==> config.mk <==
export PLATFORM = asap7
export DESIGN_NAME = mux_tree_pipe_flat
export DESIGN_NICKNAME = d
export VERILOG_FILES = /design/src/rtl/mux_pkg.sv /design/src/rtl/mux_tree_pipe_if.sv /design/src/rtl/mux2_stage.sv /design/src/rtl/mux_tree_pipe.sv /design/src/flat_wrapper.sv
export SDC_FILE = /design/constraint.sdc
export NUM_CORES = 1
export LEC_CHECK = 0
export BUFFER_PORTS_ARGS = -buffer_cell BUFx2_ASAP7_75t_R
export CORE_ASPECT_RATIO = 1.1
export CORE_UTILIZATION = 45
export CORNER = WC
export CTS_CLUSTER_DIAMETER = 40
export DETAILED_ROUTE_END_ITERATION = 8
export PLACE_DENSITY = 0.75
export SLEW_MARGIN = 10
export SYNTH_ARGS = -nofsm -noshare
export SYNTH_HDL_FRONTEND = slang
export SYNTH_SLANG_ARGS = --single-unit
export TNS_END_PERCENT = 100
==> constraint.sdc <==
# times in ps, capacitances in fF
create_clock -name clk -period 355 [get_ports clk]
set_clock_uncertainty 10 [all_clocks]
set_input_delay 71 -clock clk [delete_from_list [all_inputs] [get_ports clk]]
set_output_delay 71 -clock clk [all_outputs]
set_load 1 [all_outputs]
==> src/rtl/mux_pkg.sv <==
// Shared constants and elaboration-time helpers for the pipelined mux tree.
// Optional feature macro used by this slice: MUX_TREE_SEL_CHECK_EN.
package mux_pkg;

    localparam int MAX_CHANNELS = 64;

    // ceil(log2(n)); saturates at the width needed for MAX_CHANNELS
    function automatic int clog2(input int n);
        int r;
        r = 0;
        while (((1 << r) < n) && ((1 << r) < MAX_CHANNELS)) r++;
        return r;
    endfunction

    // Bit offset of level lvl's select slice inside the flattened select pipe.
    // Level lvl still carries sel_w - lvl bits, so offsets are a triangular sum.
    function automatic int sel_offset(input int sel_w, input int lvl);
        return lvl * sel_w - (lvl * (lvl - 1)) / 2;
    endfunction

    // Node index of the first input of level lvl in the flattened tree
    // (leaves first, then each level's registered outputs, root last).
    function automatic int node_offset(input int pad_n, input int lvl);
        return 2 * pad_n - 2 * (pad_n >> lvl);
    endfunction

endpackage

==> src/rtl/mux_tree_pipe_if.sv <==
// Stream interface of the pipelined mux tree: channel bus + select in,
// selected data out, valid/ready on both sides.
// sel_err exists only when MUX_TREE_SEL_CHECK_EN is defined.
interface mux_tree_pipe_if #(
    parameter int N_IN   = 16,
    parameter int DATA_W = 1
);
    import mux_pkg::*;

    localparam int SEL_W = clog2(N_IN);

    logic [N_IN*DATA_W-1:0] din;
    logic [SEL_W-1:0]       sel;
    logic                   in_valid;
    logic                   in_ready;
    logic [DATA_W-1:0]      out;
    logic                   out_valid;
    logic                   out_ready;

`ifdef MUX_TREE_SEL_CHECK_EN
    logic                   sel_err;

    modport master (
        output din, sel, in_valid, out_ready,
        input  in_ready, out, out_valid, sel_err
    );

    modport slave (
        input  din, sel, in_valid, out_ready,
        output in_ready, out, out_valid, sel_err
    );
`else
    modport master (
        output din, sel, in_valid, out_ready,
        input  in_ready, out, out_valid
    );

    modport slave (
        input  din, sel, in_valid, out_ready,
        output in_ready, out, out_valid
    );
`endif

endinterface

==> src/rtl/mux2_stage.sv <==
// One tree node: DATA_W-wide 2:1 select followed by its pipeline register.
// Data loads only with a valid beat so bubbles leave the register untouched.
module mux2_stage #(
    parameter int DATA_W = 1
) (
    input  logic              clk,
    input  logic              rst_n,
    input  logic              en,
    input  logic              in_valid,
    input  logic              sel,
    input  logic [DATA_W-1:0] d0,
    input  logic [DATA_W-1:0] d1,
    output logic [DATA_W-1:0] q,
    output logic              q_valid
);

    logic [DATA_W-1:0] data_d, data_q;
    logic              valid_d, valid_q;

    // next state: hold while stalled, take a bubble or a selected beat otherwise
    always_comb begin
        data_d  = data_q;
        valid_d = valid_q;
        if (en) begin
            valid_d = in_valid;
            if (in_valid) begin
                data_d = sel ? d1 : d0;
            end
        end
    end

    // node register, cleared asynchronously
    always_ff @(posedge clk or negedge rst_n) begin
        if (!rst_n) begin
            data_q  <= '0;
            valid_q <= 1'b0;
        end else begin
            data_q  <= data_d;
            valid_q <= valid_d;
        end
    end

    assign q       = data_q;
    assign q_valid = valid_q;

endmodule

==> src/rtl/mux_tree_pipe.sv <==
// Pipelined N_IN:1 mux built as a registered binary tree of mux2_stage nodes.
// Level L (0 = input side) selects with sel bit L; every level is registered,
// so latency is LEVELS = ceil(log2(N_IN)) cycles. The whole pipe stalls as one
// when the output holds a beat that downstream is not taking.
// Optional: MUX_TREE_SEL_CHECK_EN adds sel_err, flagging out-of-range selects.
module mux_tree_pipe
    import mux_pkg::*;
#(
    parameter int N_IN   = 16,
    parameter int DATA_W = 1
) (
    input logic            clk,
    input logic            rst_n,
    mux_tree_pipe_if.slave bus
);

    localparam int SEL_W    = clog2(N_IN);
    localparam int LEVELS   = SEL_W;
    localparam int PAD_N    = 1 << SEL_W;
    localparam int NODES    = 2 * PAD_N - 1;
    localparam int SEL_BITS = sel_offset(SEL_W, LEVELS);

    // Flattened tree: leaves at [0, PAD_N), each level's outputs after, root last.
    logic [NODES*DATA_W-1:0] node_data;
    logic [NODES-1:0]        node_vld;
    // Select bits still needed by each level; level L's slice starts with bit L.
    logic [SEL_BITS-1:0]     sel_pipe;
    logic                    stage_en;

    // one global advance: the pipe moves unless a held output is being refused
    assign stage_en     = bus.out_ready | ~node_vld[NODES-1];
    assign bus.in_ready = stage_en;

    assign sel_pipe[SEL_W-1:0] = bus.sel;

`ifdef MUX_TREE_SEL_CHECK_EN
    localparam logic [SEL_W:0] N_IN_W = (SEL_W + 1)'(N_IN);

    logic [LEVELS:0] err_chain;

    assign err_chain[0] = ({1'b0, bus.sel} >= N_IN_W);
    assign bus.sel_err  = err_chain[LEVELS];
`endif

    // leaves: real channels, then zero padding up to the next power of two
    for (genvar k = 0; k < PAD_N; k++) begin : g_leaf
        if (k < N_IN) begin : g_chan
            assign node_data[k*DATA_W +: DATA_W] = bus.din[k*DATA_W +: DATA_W];
        end else begin : g_pad
            assign node_data[k*DATA_W +: DATA_W] = '0;
        end
        assign node_vld[k] = bus.in_valid;
    end

    for (genvar lvl = 0; lvl < LEVELS; lvl++) begin : g_lvl
        localparam int IN_OFF  = node_offset(PAD_N, lvl);
        localparam int OUT_OFF = node_offset(PAD_N, lvl + 1);
        localparam int N_NODES = PAD_N >> (lvl + 1);
        localparam int S_OFF   = sel_offset(SEL_W, lvl);
        localparam int S_W     = SEL_W - lvl;

        for (genvar j = 0; j < N_NODES; j++) begin : g_node
            mux2_stage #(
                .DATA_W (DATA_W)
            ) u_node (
                .clk      (clk),
                .rst_n    (rst_n),
                .en       (stage_en),
                .in_valid (node_vld[IN_OFF+2*j] & node_vld[IN_OFF+2*j+1]),
                .sel      (sel_pipe[S_OFF]),
                .d0       (node_data[(IN_OFF+2*j)*DATA_W +: DATA_W]),
                .d1       (node_data[(IN_OFF+2*j+1)*DATA_W +: DATA_W]),
                .q        (node_data[(OUT_OFF+j)*DATA_W +: DATA_W]),
                .q_valid  (node_vld[OUT_OFF+j])
            );
        end

        if (S_W > 1) begin : g_sel
            logic [S_W-2:0] sel_rem_d, sel_rem_q;

            // carry the select bits the later levels still need
            always_comb begin
                sel_rem_d = sel_rem_q;
                if (stage_en) begin
                    sel_rem_d = sel_pipe[S_OFF+1 +: S_W-1];
                end
            end

            // select remainder register for the next level
            always_ff @(posedge clk or negedge rst_n) begin
                if (!rst_n) begin
                    sel_rem_q <= '0;
                end else begin
                    sel_rem_q <= sel_rem_d;
                end
            end

            assign sel_pipe[S_OFF+S_W +: S_W-1] = sel_rem_q;
        end

`ifdef MUX_TREE_SEL_CHECK_EN
        logic err_d, err_q;

        // error flag rides with its beat and reads 0 on bubbles
        always_comb begin
            err_d = err_q;
            if (stage_en) begin
                err_d = node_vld[IN_OFF] & err_chain[lvl];
            end
        end

        // per-level error register
        always_ff @(posedge clk or negedge rst_n) begin
            if (!rst_n) begin
                err_q <= 1'b0;
            end else begin
                err_q <= err_d;
            end
        end

        assign err_chain[lvl+1] = err_q;
`endif
    end

    assign bus.out       = node_data[(NODES-1)*DATA_W +: DATA_W];
    assign bus.out_valid = node_vld[NODES-1];

endmodule

==> src/flat_wrapper.sv <==
// flat-port wrapper written by rule: the top's interface ports become plain ports
module mux_tree_pipe_flat import mux_pkg::*;
#(
    parameter int N_IN   = 16,
    parameter int DATA_W = 1
)
  (clk, rst_n, bus_din, bus_sel, bus_in_valid, bus_out_ready, bus_in_ready, bus_out, bus_out_valid);
  mux_tree_pipe_if #(.N_IN(N_IN), .DATA_W(DATA_W)) bus_i ();
  input logic clk;
  input logic rst_n;
  input wire logic [$bits(bus_i.din)-1:0] bus_din;
  input wire logic [$bits(bus_i.sel)-1:0] bus_sel;
  input wire logic [$bits(bus_i.in_valid)-1:0] bus_in_valid;
  input wire logic [$bits(bus_i.out_ready)-1:0] bus_out_ready;
  output wire logic [$bits(bus_i.in_ready)-1:0] bus_in_ready;
  output wire logic [$bits(bus_i.out)-1:0] bus_out;
  output wire logic [$bits(bus_i.out_valid)-1:0] bus_out_valid;
  assign bus_i.din = bus_din;
  assign bus_i.sel = bus_sel;
  assign bus_i.in_valid = bus_in_valid;
  assign bus_i.out_ready = bus_out_ready;
  assign bus_in_ready = bus_i.in_ready;
  assign bus_out = bus_i.out;
  assign bus_out_valid = bus_i.out_valid;
  mux_tree_pipe #(.N_IN(N_IN), .DATA_W(DATA_W)) u_core (.clk(clk), .rst_n(rst_n), .bus(bus_i));
endmodule
# Yosys cells after proc, flatten, opt, wreduce, memory -nomap -nowiden
# Cells that the tools add are included.
[totals]
output_inout_bits = 3
inputBits = 24
ff_bits = 25
elab_cells = 43
[op_classes]
bitwise_logic = 2
mux = 15
reduce_logical = 4
[op_table]
columns = ["operator", "count"]
rows = [
  ["1-bit two-way mux", 15],
  ["2-bit AND reduction", 4],
  ["1-bit inverter", 1],
  ["1-bit bitwise OR", 1],
]

# Logic depth before layout (Yosys ltp)
# Gate-level depths: netlist (run 1).
[depth]
ltp_word = 3
ltp_mapped = 5
depth_no_buf = 4

# By module
# Synthesis (run 1) repeated with hierarchy kept, for this count alone.
[unflattened]
hier_cells = 213
area_unflattened_um2 = 27.964
[by_module_without_submodules]
columns = ["module", "instances", "seq_area_each_um2", "cells_per_inst", "area_each_um2"]
rows = [
  ["mux2_stage", 15, 0.758, 12, 1.560],
  ["mux_tree_pipe", 1, 2.274, 33, 4.564],
]

# Worst setup path before layout (run 1)
# OpenSTA, ideal clock, no wires.
[synth_path]
kind = "flip-flop to flip-flop"
startpoint = "register u_core.g_lvl[3].g_node[0].u_node.valid_q"
endpoint = "register u_core.g_lvl[1].g_sel.sel_rem_q[0]"
setup_ps = 34.1
n_path_buf = 1
t_required_ps = 310.9
synth_period_minus_slack_ps = 299.1
slack_ps = 55.9
t_arrival_ps = 255.1
stages_incl_launch_ff = 6
path_cell_list = "DFFASRHQNx1 > NOR2x2 > INVx4 > BUFx12f > NAND2x1 > OA21x2"
[synth_between]
elab_chain_cells = 2
[synth_lines]
columns = ["item", "line_no", "rtl"]
rows = [
  ["from (decl)", "mux2_stage.sv:18", "logic valid_d, valid_q;"],
  ["from (signal assigned)", "mux2_stage.sv:39", "valid_q <= valid_d;"],
  ["1-bit inverter", "mux_tree_pipe.sv:31", "assign stage_en = bus.out_ready | ~node_vld[NODES-1];"],
  ["1-bit bitwise OR", "mux_tree_pipe.sv:31", ""],
  ["net bus_in_ready", "flat_wrapper.sv:15", "output wire logic [$bits(bus_i.in_ready)-1:0] bus_in_ready;"],
  ["to (signal assigned)", "mux_tree_pipe.sv:94", "sel_rem_q <= sel_rem_d;"],
  ["to (decl)", "mux_tree_pipe.sv:79", "logic [S_W-2:0] sel_rem_d, sel_rem_q;"],
]
# The timed path passes the listed nets, and every way through them passes these cells.
# A chain may end at the register's enable or synchronous reset.

# Final worst setup path (run 1)
[layout_path]
startpoint = "register u_core.g_lvl[3].g_node[0].u_node.valid_q"
endpoint = "output port bus_out_valid"
[layout_lines]
columns = ["item", "line_no", "rtl"]
rows = [
  ["to (decl)", "flat_wrapper.sv:17", "output wire logic [$bits(bus_i.out_valid)-1:0] bus_out_valid;"],
]
# No word-level cell between the ends.

==> impl_metrics.csv, run 1 <==
group,metric,value,unit
routing,drc,0,
sta,hold_viol,0,
setup_path,path_delay_family,"flip-flops",
routing,first_pass_iters,3,
cells_and_area,drive_gt1_share,38.5,%
place,placed_area,22.2,µm²
routing,viasPerCell,5.16,
setup_path,required,274,ps
flow_run,drv_cap,0,
floorplanning,die_y,8.76,µm
logic_synthesis,netlist.top_cell.by_area,"DFFASRHQNx1",
logic_synthesis,yosysTopAreaCellShare,50.6,%
place,place_inst,215,
place,place.gp.congestion,0.496,
logic_synthesis,avgSynthCellArea,0.156,µm²
clock_tree,cts.sinks,25,
sta,drv_slew,0,
routing,drtIter0Drc,26,
setup_path,cp_max_fo,2,
routing,wirelength,278,µm
cells_and_area,utilization,58.2,%
clock_tree,cts_buffers,3,
cells_and_area,antenna_cells,0,
floorplanning,fp-row-count,24,
global_route,grt_overflow,0,
floorplanning,core,39.5,µm²
cells_and_area,n_fill_cell,208,
clock_tree,clock_latency,75,ps
logic_synthesis,ys_top_cells_by_area,"DFFASRHQNx1, AOI21x1, OA21x2, NAND2x1, AO21x1",
floorplanning,die_area,71.4,µm²
status,status,"complete, no violations",
cells_and_area,final_cell_mix,"BUFx2, DFFASRHQNx1, TIEHIx1",
sta,timing.final.crit_share,99.3,%
routing,dr_wl_m4,25,µm
floorplanning,start_util,47.3,%
power,power_density,11000,nW/µm²
cells_and_area,fin_nets,199,
clock_tree,clk_pin_slew,67,ps
clock_tree,root_buffer,"BUFx2",
setup_path,cpMostUsedCell,"BUFx3",
global_route,grt_usage,5.41,%
sta,period_minus_slack,352,ps
routing,wl_m3,143,µm
sta,rsz0062_at_grt,"true",
routing,wl_m2,96,µm
setup_path,crit_slowest_cell,"DFFASRHQNx1",
setup_path,cp-end-kind,"primary output",
cells_and_area,layout_commonest_cell,"BUFx2",
setup_path,crit_buf_inv,3,
sta,fmax,2840,MHz
logic_synthesis,ys_seq_area_share,50.6,%
place,io_buffers,26,
clock_tree,cts_tree,"done",
setup_path,path_class,"reg2out",
global_route,grt_pass1_wl,502,µm
setup_path,start_kind,"register",
logic_synthesis,syn_area,18.7,µm²
logic_synthesis,ys_warn_count,1,
power,finalPower,0.253,mW
sta,finalSetupViolations,0,
power,ir_drop,0.00220,V
cells_and_area,syn2layout_area_growth,22.9,%
setup_path,critPathMaxStageDelay,121,ps
logic_synthesis,ys_ff_latch,25,
clock_tree,htreeDepth,1,
logic_synthesis,synth_cells,120,
floorplanning,die_x,8.15,µm
logic_synthesis,ys_types,16,
cells_and_area,stdcell_count,222,
sta,setup_tns,0,ps
clock_tree,cts-hold-fix-buffers,0,
cells_and_area,multi_input_area,7.57,µm²
sta,final.setup.worst_slack,2.66,ps
sta,tightest_slew,164,ps
clock_tree,cts_max_path_buffers,2,
setup_path,worstPathCellList,"BUFx3 > INVx2 > BUFx3",
routing,routedWlPerCell,1.25,µm
routing,routed-via-count,1145,
sta,relSlewSlack,48.7,%
power,leakage,196,nW
cells_and_area,register_area,9.48,µm²
floorplanning,io_pins,27,
hold_path,min_path_type,"in2async",
global_route,grt_max_degree,26,
place,place_hpwl,233,µm
setup_path,arrival,271,ps
sta,fin_hold_ws,2.02,ps
cells_and_area,final_area,23.0,µm²
global_route,grt_pass1_vias,1194,
routing,ant_nets,0,
place,dp_slack,27.7,ps
## Yosys cell counts, drive strengths merged
library cell	count
AND2	10
AO21	11
AOI21	16
BUF	4
DFFASRHQN	25
INV	15
NAND2	13
NOR2	5
OA21	11
OA211	8
OAI21	1
TIEHI	1
## flip-flops by register name, indices dropped and copies added (netlist names)
| register | flops |
|---|---|
| u_core.g_lvl.g_sel.sel_rem_q | 6 |
| u_core.g_lvl.g_node.u_node.q | 15 |
| u_core.g_lvl.g_node.u_node.q_valid | 4 |
## what timing repair did
item	CTS	global route
endpoints found under the setup margin	1	13
pin swaps	1	2
setup buffers	3	0
gates resized for setup	4	4
## logic make-up after synthesis
logic type,after synthesis,share of synthesized area [%]
AO/OA/AOI/OAI,47,26.7
AND/OR/NAND/NOR,28,13.7
flip-flops,25,50.6
buffers and inverters,19,8.72
other,1,0.234
## area by class of cell
class / count / share of cell area (%)
repair buffers: 30 / 10.1
multi-input cells: 75 / 32.9
well taps: 48 / 6.08
inverters: 15 / 3.17
clock buffers: 4 / 1.84
flip-flops and latches: 25 / 41.2
tie cells: 25 / 4.75
## worst reg2reg max path, stage delays in order, from the launching register on
cell	delay (ps)
DFFASRHQNx1	114
NOR2x2	35
BUFx3	46
BUFx2	45
OA21x2	42
AOI21x1	18
## routing by layer
metal	global-route usage [%]	vias to the layer above	share of wire (%)
M1	-	477	-
M4	2.14	9	9.0
M3	11.5	49	51
M6	0	0	0
M5	2.48	0	4.0
M7	0	-	0
M2	10.3	610	35
## power breakdown
| part | internal [mW] | switching (mW) | leakage (nW) |
|---|---|---|---|
| clock | 0.0161 | 0.0189 | 7.07 |
| sequential | 0.101 | 0.0199 | 65.1 |
| combinational | 0.0529 | 0.0441 | 124 |
| total | 0.170 | 0.0829 | 196 |
## worst paths after layout
check                                                    startpoint                                  to  slack (ps)  depth (start not counted)
max                        u_core.g_lvl[3].g_node[0].u_node.q_valid                       bus_out_valid           3                          3
min                                                           rst_n  u_core.g_lvl[0].g_node[0].u_node.q           2                          1
max reg2reg                u_core.g_lvl[3].g_node[0].u_node.q_valid  u_core.g_lvl[2].g_node[1].u_node.q          16                          5
min reg2reg                      u_core.g_lvl[0].g_node[0].u_node.q  u_core.g_lvl[0].g_node[0].u_node.q          71                          1
max in group asynchronous                                     rst_n  u_core.g_lvl[0].g_node[7].u_node.q         290                          1
min in group clk                                         bus_sel[1]  u_core.g_lvl[0].g_sel.sel_rem_q[0]           4                          2
Power figures use the tool's default switching activity.
==> run 2, diff against run 1 <==
--- a/config.mk
+++ b/config.mk
@@ -12,6 +12,7 @@
 export CTS_CLUSTER_DIAMETER = 40
 export DETAILED_ROUTE_END_ITERATION = 8
 export PLACE_DENSITY = 0.75
+export REMOVE_ABC_BUFFERS = 1
 export SLEW_MARGIN = 10
 export SYNTH_ARGS = -nofsm -noshare
 export SYNTH_HDL_FRONTEND = slang
==> impl_metrics.csv, run 2 (synthesized netlist as in run 1, its figures left out) <==
group,metric,value,unit
status,status,"complete, no violations",
sta,timing.final.crit_share,99.1,%
clock_tree,root_buffer,"BUFx2",
sta,hold_viol,0,
routing,drc,0,
cells_and_area,final_cell_mix,"BUFx2, DFFASRHQNx1, TIEHIx1",
power,leakage,194,nW
place,place.gp.congestion,0.491,
setup_path,start_kind,"register",
place,place_hpwl,247,µm
power,p_int,0.163,mW
power,power_density,10800,nW/µm²
place,io_buffers,26,
setup_path,path_class,"reg2out",
sta,rsz0062_at_grt,"true",
hold_path,min_path_type,"in2async",
clock_tree,cts.sinks,25,
setup_path,cpMostUsedCell,"BUFx3",
power,seqPwrFrac,49.0,%
sta,setup_tns,0,ps
power,clock_power_share,11.2,%
global_route,grt_usage,5.73,%
cells_and_area,layout_commonest_cell,"BUFx2",
setup_path,cp_max_fo,2,
place,placed_area,22.2,µm²
cells_and_area,drive_gt1_share,38.9,%
power,switching_share,34.2,%
sta,relSlewSlack,48.6,%
cells_and_area,fin_nets,200,
cells_and_area,largest_reg_flops,15,
cells_and_area,final_area,22.9,µm²
power,ir_drop,0.00206,V
global_route,grt_pass1_wl,516,µm
flow_run,drv_cap,0,
setup_path,path_delay_family,"flip-flops",
sta,fin_hold_ws,1.68,ps
clock_tree,cts_buffers,3,
floorplanning,die_area,71.4,µm²
cells_and_area,syn2layout_area_growth,22.6,%
sta,drv_slew,0,
power,power_switching,0.0850,mW
sta,period_minus_slack,352,ps
floorplanning,io_pins,27,
setup_path,critPathMaxStageDelay,120,ps
place,dp_slack,33.0,ps
sta,tightest_slew,164,ps
floorplanning,die_x,8.15,µm
routing,routedWlPerCell,1.38,µm
setup_path,required,274,ps
clock_tree,htreeDepth,1,
routing,first_pass_iters,2,
sta,finalSetupViolations,0,
clock_tree,cts_tree,"done",
global_route,grt_overflow,0,
global_route,grt_max_degree,26,
sta,fmax,2840,MHz
routing,routed-via-count,1235,
clock_tree,cts_max_path_buffers,2,
floorplanning,start_util,47.3,%
setup_path,arrival,271,ps
power,pwr-share-comb,39.8,%
setup_path,worstPathCellList,"BUFx3 > INVx2 > BUFx3",
setup_path,rr_startpoint,"u_core.g_lvl[3].g_node[0].u_node.q_valid",
routing,drtIter0Drc,47,
floorplanning,die_y,8.76,µm
routing,viasPerCell,5.54,
setup_path,crit_slowest_cell,"DFFASRHQNx1",
routing,ant_nets,0,
setup_path,cp-end-kind,"primary output",
routing,wirelength,308,µm
clock_tree,clk_pin_slew,64,ps
floorplanning,fp-row-count,24,
sta,final.setup.worst_slack,3.02,ps
global_route,grt_pass1_vias,1232,
setup_path,crit_start,"u_core.g_lvl[3].g_node[0].u_node.q_valid",
clock_tree,clock_latency,73,ps
floorplanning,core,39.5,µm²
cells_and_area,antenna_cells,0,
setup_path,crit_buf_inv,3,
[run 2: cell count changes in the layout (fill, tap and decap cells not counted), sizes merged]
cell  delta
BUF      +1
[run 2: metrics by stage]
step | instances | total power, mW | utilization (%)
finish | 223 | 0.248 | 58.0
CTS | 222 | 0.247 | 57.6
detailed placement | 215 | 0.217 | 56.2
floorplan | 140 | 0.197 | -
global placement | 215 | 0.214 | 56.2
global route | 223 | 0.258 | 58.0
[run 2: worst paths after layout]
kind	to	depth (start not counted)	slack, ps
setup / recovery	bus_out_valid	3	3
hold / removal	u_core.g_lvl[3].g_node[0].u_node.q	1	2
setup reg to reg	u_core.g_lvl[2].g_node[1].u_node.q	5	16
hold reg to reg	u_core.g_lvl[2].g_sel.sel_rem_q	1	69
max in group asynchronous	u_core.g_lvl[0].g_node[5].u_node.q	1	289
min in group clk	u_core.g_lvl[0].g_sel.sel_rem_q[1]	2	8
[run 2: cell type report]
class	count	area, µm²
Timing Repair Buffer	31	2.39
Tap cell	48	1.40
Clock buffer	4	0.292
Inverter	15	0.729
Multi-Input combinational cell	75	7.57
Sequential cell	25	9.48
Fill cell	219	16.6
Tie cell	25	1.09
[run 2: layer usage]
layer	wire, µm	vias to the layer above	global-route usage (%)
M2	99	676	10.5
M4	28	19	1.85
M5	20	0	3.38
M1	-	479	-
M7	0	-	0
M6	0	0	0
M3	159	61	12.3
[run 2: what timing repair did]
| action | CTS | global route |
|---|---|---|
| setup buffers | 3 | 0 |
| endpoints found under the setup margin | 1 | 11 |
| resized for setup | 4 | 4 |
| hold endpoints to repair | 0 | 1 |
| hold buffers | 0 | 1 |
| pin swaps | 1 | 2 |
[run 2: power by group through the flow]
stage               logic (mW)  clock network [mW]  registers [mW]
floorplan               0.0757                   0           0.121
global route             0.104              0.0302           0.124
CTS                     0.0971              0.0281           0.122
detailed placement      0.0922                   0           0.125
global placement        0.0904                   0           0.124
finish                  0.0988              0.0278           0.122
==> run 3, diff against run 2 <==
--- a/config.mk
+++ b/config.mk
@@ -11,10 +11,12 @@
 export CORNER = WC
 export CTS_CLUSTER_DIAMETER = 40
 export DETAILED_ROUTE_END_ITERATION = 8
-export PLACE_DENSITY = 0.75
+export PLACE_DENSITY = 0.73
 export REMOVE_ABC_BUFFERS = 1
 export SLEW_MARGIN = 10
 export SYNTH_ARGS = -nofsm -noshare
 export SYNTH_HDL_FRONTEND = slang
+export SYNTH_HIERARCHICAL = 1
+export SYNTH_MINIMUM_KEEP_SIZE = 0
 export SYNTH_SLANG_ARGS = --single-unit
 export TNS_END_PERCENT = 100
==> impl_metrics.csv, run 3 <==
group,metric,value,unit
setup_path,crit_slowest_cell,"DFFASRHQNx1",
clock_tree,cts.sinks,36,
sta,drv_slew,0,
global_route,gr-usage-m3,10.7,%
clock_tree,root_buffer,"BUFx2",
routing,viasPerCell,5.01,
logic_synthesis,synth-async-reset-ratio,100,%
routing,dr_wl_m4,23,µm
global_route,grt_pass1_vias,1652,
cells_and_area,drive_gt1_share,36.5,%
clock_tree,cts_tree,"done",
logic_synthesis,ys_types,15,
setup_path,rr_startpoint,"u_core/g_lvl[3].g_node[0].u_node/q_valid",
sta,relSlewSlack,26.5,%
routing,first_pass_iters,2,
power,ir_drop,0.00124,V
floorplanning,die_x,9.52,µm
logic_synthesis,synth_cells,213,
clock_tree,clk_pin_slew,54,ps
routing,ant_nets,0,
place,io_buffers,26,
floorplanning,start_util,46.3,%
logic_synthesis,synthTopCellsByCount,"INVx1, DFFASRHQNx1, NAND2x1",
cells_and_area,antenna_cells,0,
clock_tree,cts_max_path_buffers,2,
clock_tree,htreeDepth,2,
sta,timing.final.crit_share,104,%
routing,wirelength,384,µm
sta,hold_viol,0,
flow_run,drv_cap,0,
floorplanning,fp-row-count,30,
routing,wl_m3,190,µm
setup_path,crit_buf_inv,3,
global_route,grtUsagem4,2.17,%
status,violations,"setup timing",
logic_synthesis,syn_area,28.0,µm²
setup_path,path_delay_family,"buffers and inverters",
logic_synthesis,synth.most_common_cell,"INVx1",
hold_path,min_path_type,"in2reg",
global_route,grt_usage,5.42,%
sta,final.setup.worst_slack,-14.5,ps
setup_path,arrival,411,ps
cells_and_area,utilization,58.2,%
global_route,grt_max_degree,37,
sta,finalSetupViolations,7,
global_route,top_usage_layer,"M2",
routing,wl_m2,151,µm
setup_path,cp-end-kind,"register",
place,placed_area,32.9,µm²
power,power_density,5050,nW/µm²
logic_synthesis,synthFlopType,"DFFASRHQNx1",
routing,drc,0,
clock_tree,clock_latency,78,ps
setup_path,critPathMaxStageDelay,103,ps
logic_synthesis,netlist.top_cell.by_area,"DFFASRHQNx1",
floorplanning,core,60.4,µm²
global_route,grt_pass1_wl,682,µm
setup_path,cpMostUsedCell,"NAND2x1",
setup_path,cp_max_fo,12,
cells_and_area,final_cell_mix,"INVx1, BUFx2, DFFASRHQNx1, TIEHIx1, NAND2x1",
global_route,grt_overflow,0,
place,dp_slack,22.5,ps
floorplanning,die_area,97.7,µm²
place,place_hpwl,294,µm
logic_synthesis,yosysTopAreaCellShare,48.8,%
setup_path,crit_start,"u_core/g_lvl[3].g_node[0].u_node/q_valid",
sta,fmax,2710,MHz
global_route,use_m2,11.3,%
routing,routedWlPerCell,1.12,µm
place,place.gp.congestion,0.507,
cells_and_area,syn2layout_area_growth,25.7,%
logic_synthesis,ys_seq_area_share,48.8,%
logic_synthesis,ys_ff_latch,36,
logic_synthesis,ys_warn_count,48,
setup_path,path_class,"reg2reg",
setup_path,worstPathCellList,"INVx2 > NAND2x2 > BUFx6f > BUFx3 > NAND2x1 > NAND2x1 > OA21x2",
cells_and_area,fin_nets,305,
hold_path,hp-start,"bus_sel[3]",
cells_and_area,final_area,35.1,µm²
routing,drtIter0Drc,15,
setup_path,start_kind,"register",
logic_synthesis,avgSynthCellArea,0.131,µm²
sta,tightest_slew,235,ps
cells_and_area,layout_commonest_cell,"INVx1",
routing,routed-via-count,1715,
setup_path,required,397,ps
floorplanning,io_pins,27,
power,leakage,339,nW
floorplanning,die_y,10.3,µm
clock_tree,cts_buffers,5,
logic_synthesis,ys_top_cells_by_area,"DFFASRHQNx1, NAND2x1, AND2x4, INVx1, OAI21x1",
sta,period_minus_slack,370,ps
status,status,"complete, but fails checks",
sta,rsz0062_at_grt,"true",
run 3: repair_timing:
item	CTS	global route
setup buffers	3	6
gates resized for setup	5	11
pin swaps	1	0
hold endpoints to repair	0	2
hold buffers	0	2
setup endpoints to repair	2	17
run 3: through the flow:
| stage | TNS (ps) | hold WS, ps | power, mW | instances |
|---|---|---|---|---|
| 2_1_floorplan | -1766 | 32.8 | 0.123 | 233 |
| 3_3_place_gp | 0 | 72.5 | 0.132 | 323 |
| 3_5_place_dp | 0 | 73.8 | 0.133 | 323 |
| 4_1_cts | -54.2 | 5.32 | 0.178 | 334 |
| 5_1_grt | -244 | 3.57 | 0.185 | 342 |
| 6_report | -77.3 | 9.92 | 0.177 | 342 |
run 3: power by group:
part | switching, mW | leakage (nW) | internal, mW
sequential | 0.00586 | 89.2 | 0.0844
clock | 0.0316 | 7.90 | 0.0142
combinational | 0.0183 | 242 | 0.0226
run 3: layer usage:
metal  share of wire (%)  vias to the layer above
M3                    49                       48
M2                    39                      923
M5                   4.9                        0
M7                     0                        -
M6                     0                        0
M4                   6.0                       16
M1                     -                      728
run 3: cell families (layout without fill, tap and decap cells):
kind of cell    after synthesis  after routing  share of synthesized area (%)
compound gates               52             52                           19.0
buf+inv                      51            100                           8.19
flops                        36             36                           48.8
other cells                  16             36                           2.50
simple gates                 58             58                           21.5
run 3: final cells by class:
type | count | area, µm²
clock buffer | 5 | 0.365
clock inverter | 3 | 0.219
fill | 336 | 25.2
inverter | 51 | 2.30
multi-input combinational | 110 | 11.9
sequential | 36 | 13.6
tap | 60 | 1.75
tie | 36 | 1.57
timing repair buffer | 41 | 3.43
run 3: path summary, 6_finish.rpt:
path,end,depth (start not counted),slack (ps)
max in group asynchronous,u_core/g_lvl[1].g_sel.sel_rem_q[1],1,259
setup / recovery,u_core/g_lvl[0].g_node[3].u_node/q,7,-15
hold / removal,u_core/g_lvl[0].g_sel.sel_rem_q[2],2,10
min in group asynchronous,u_core/g_lvl[0].g_node[3].u_node/q,1,18
hold reg to reg,u_core/g_lvl[0].g_node[5].u_node/q_valid,1,70
setup reg to reg,u_core/g_lvl[0].g_node[3].u_node/q,7,-15
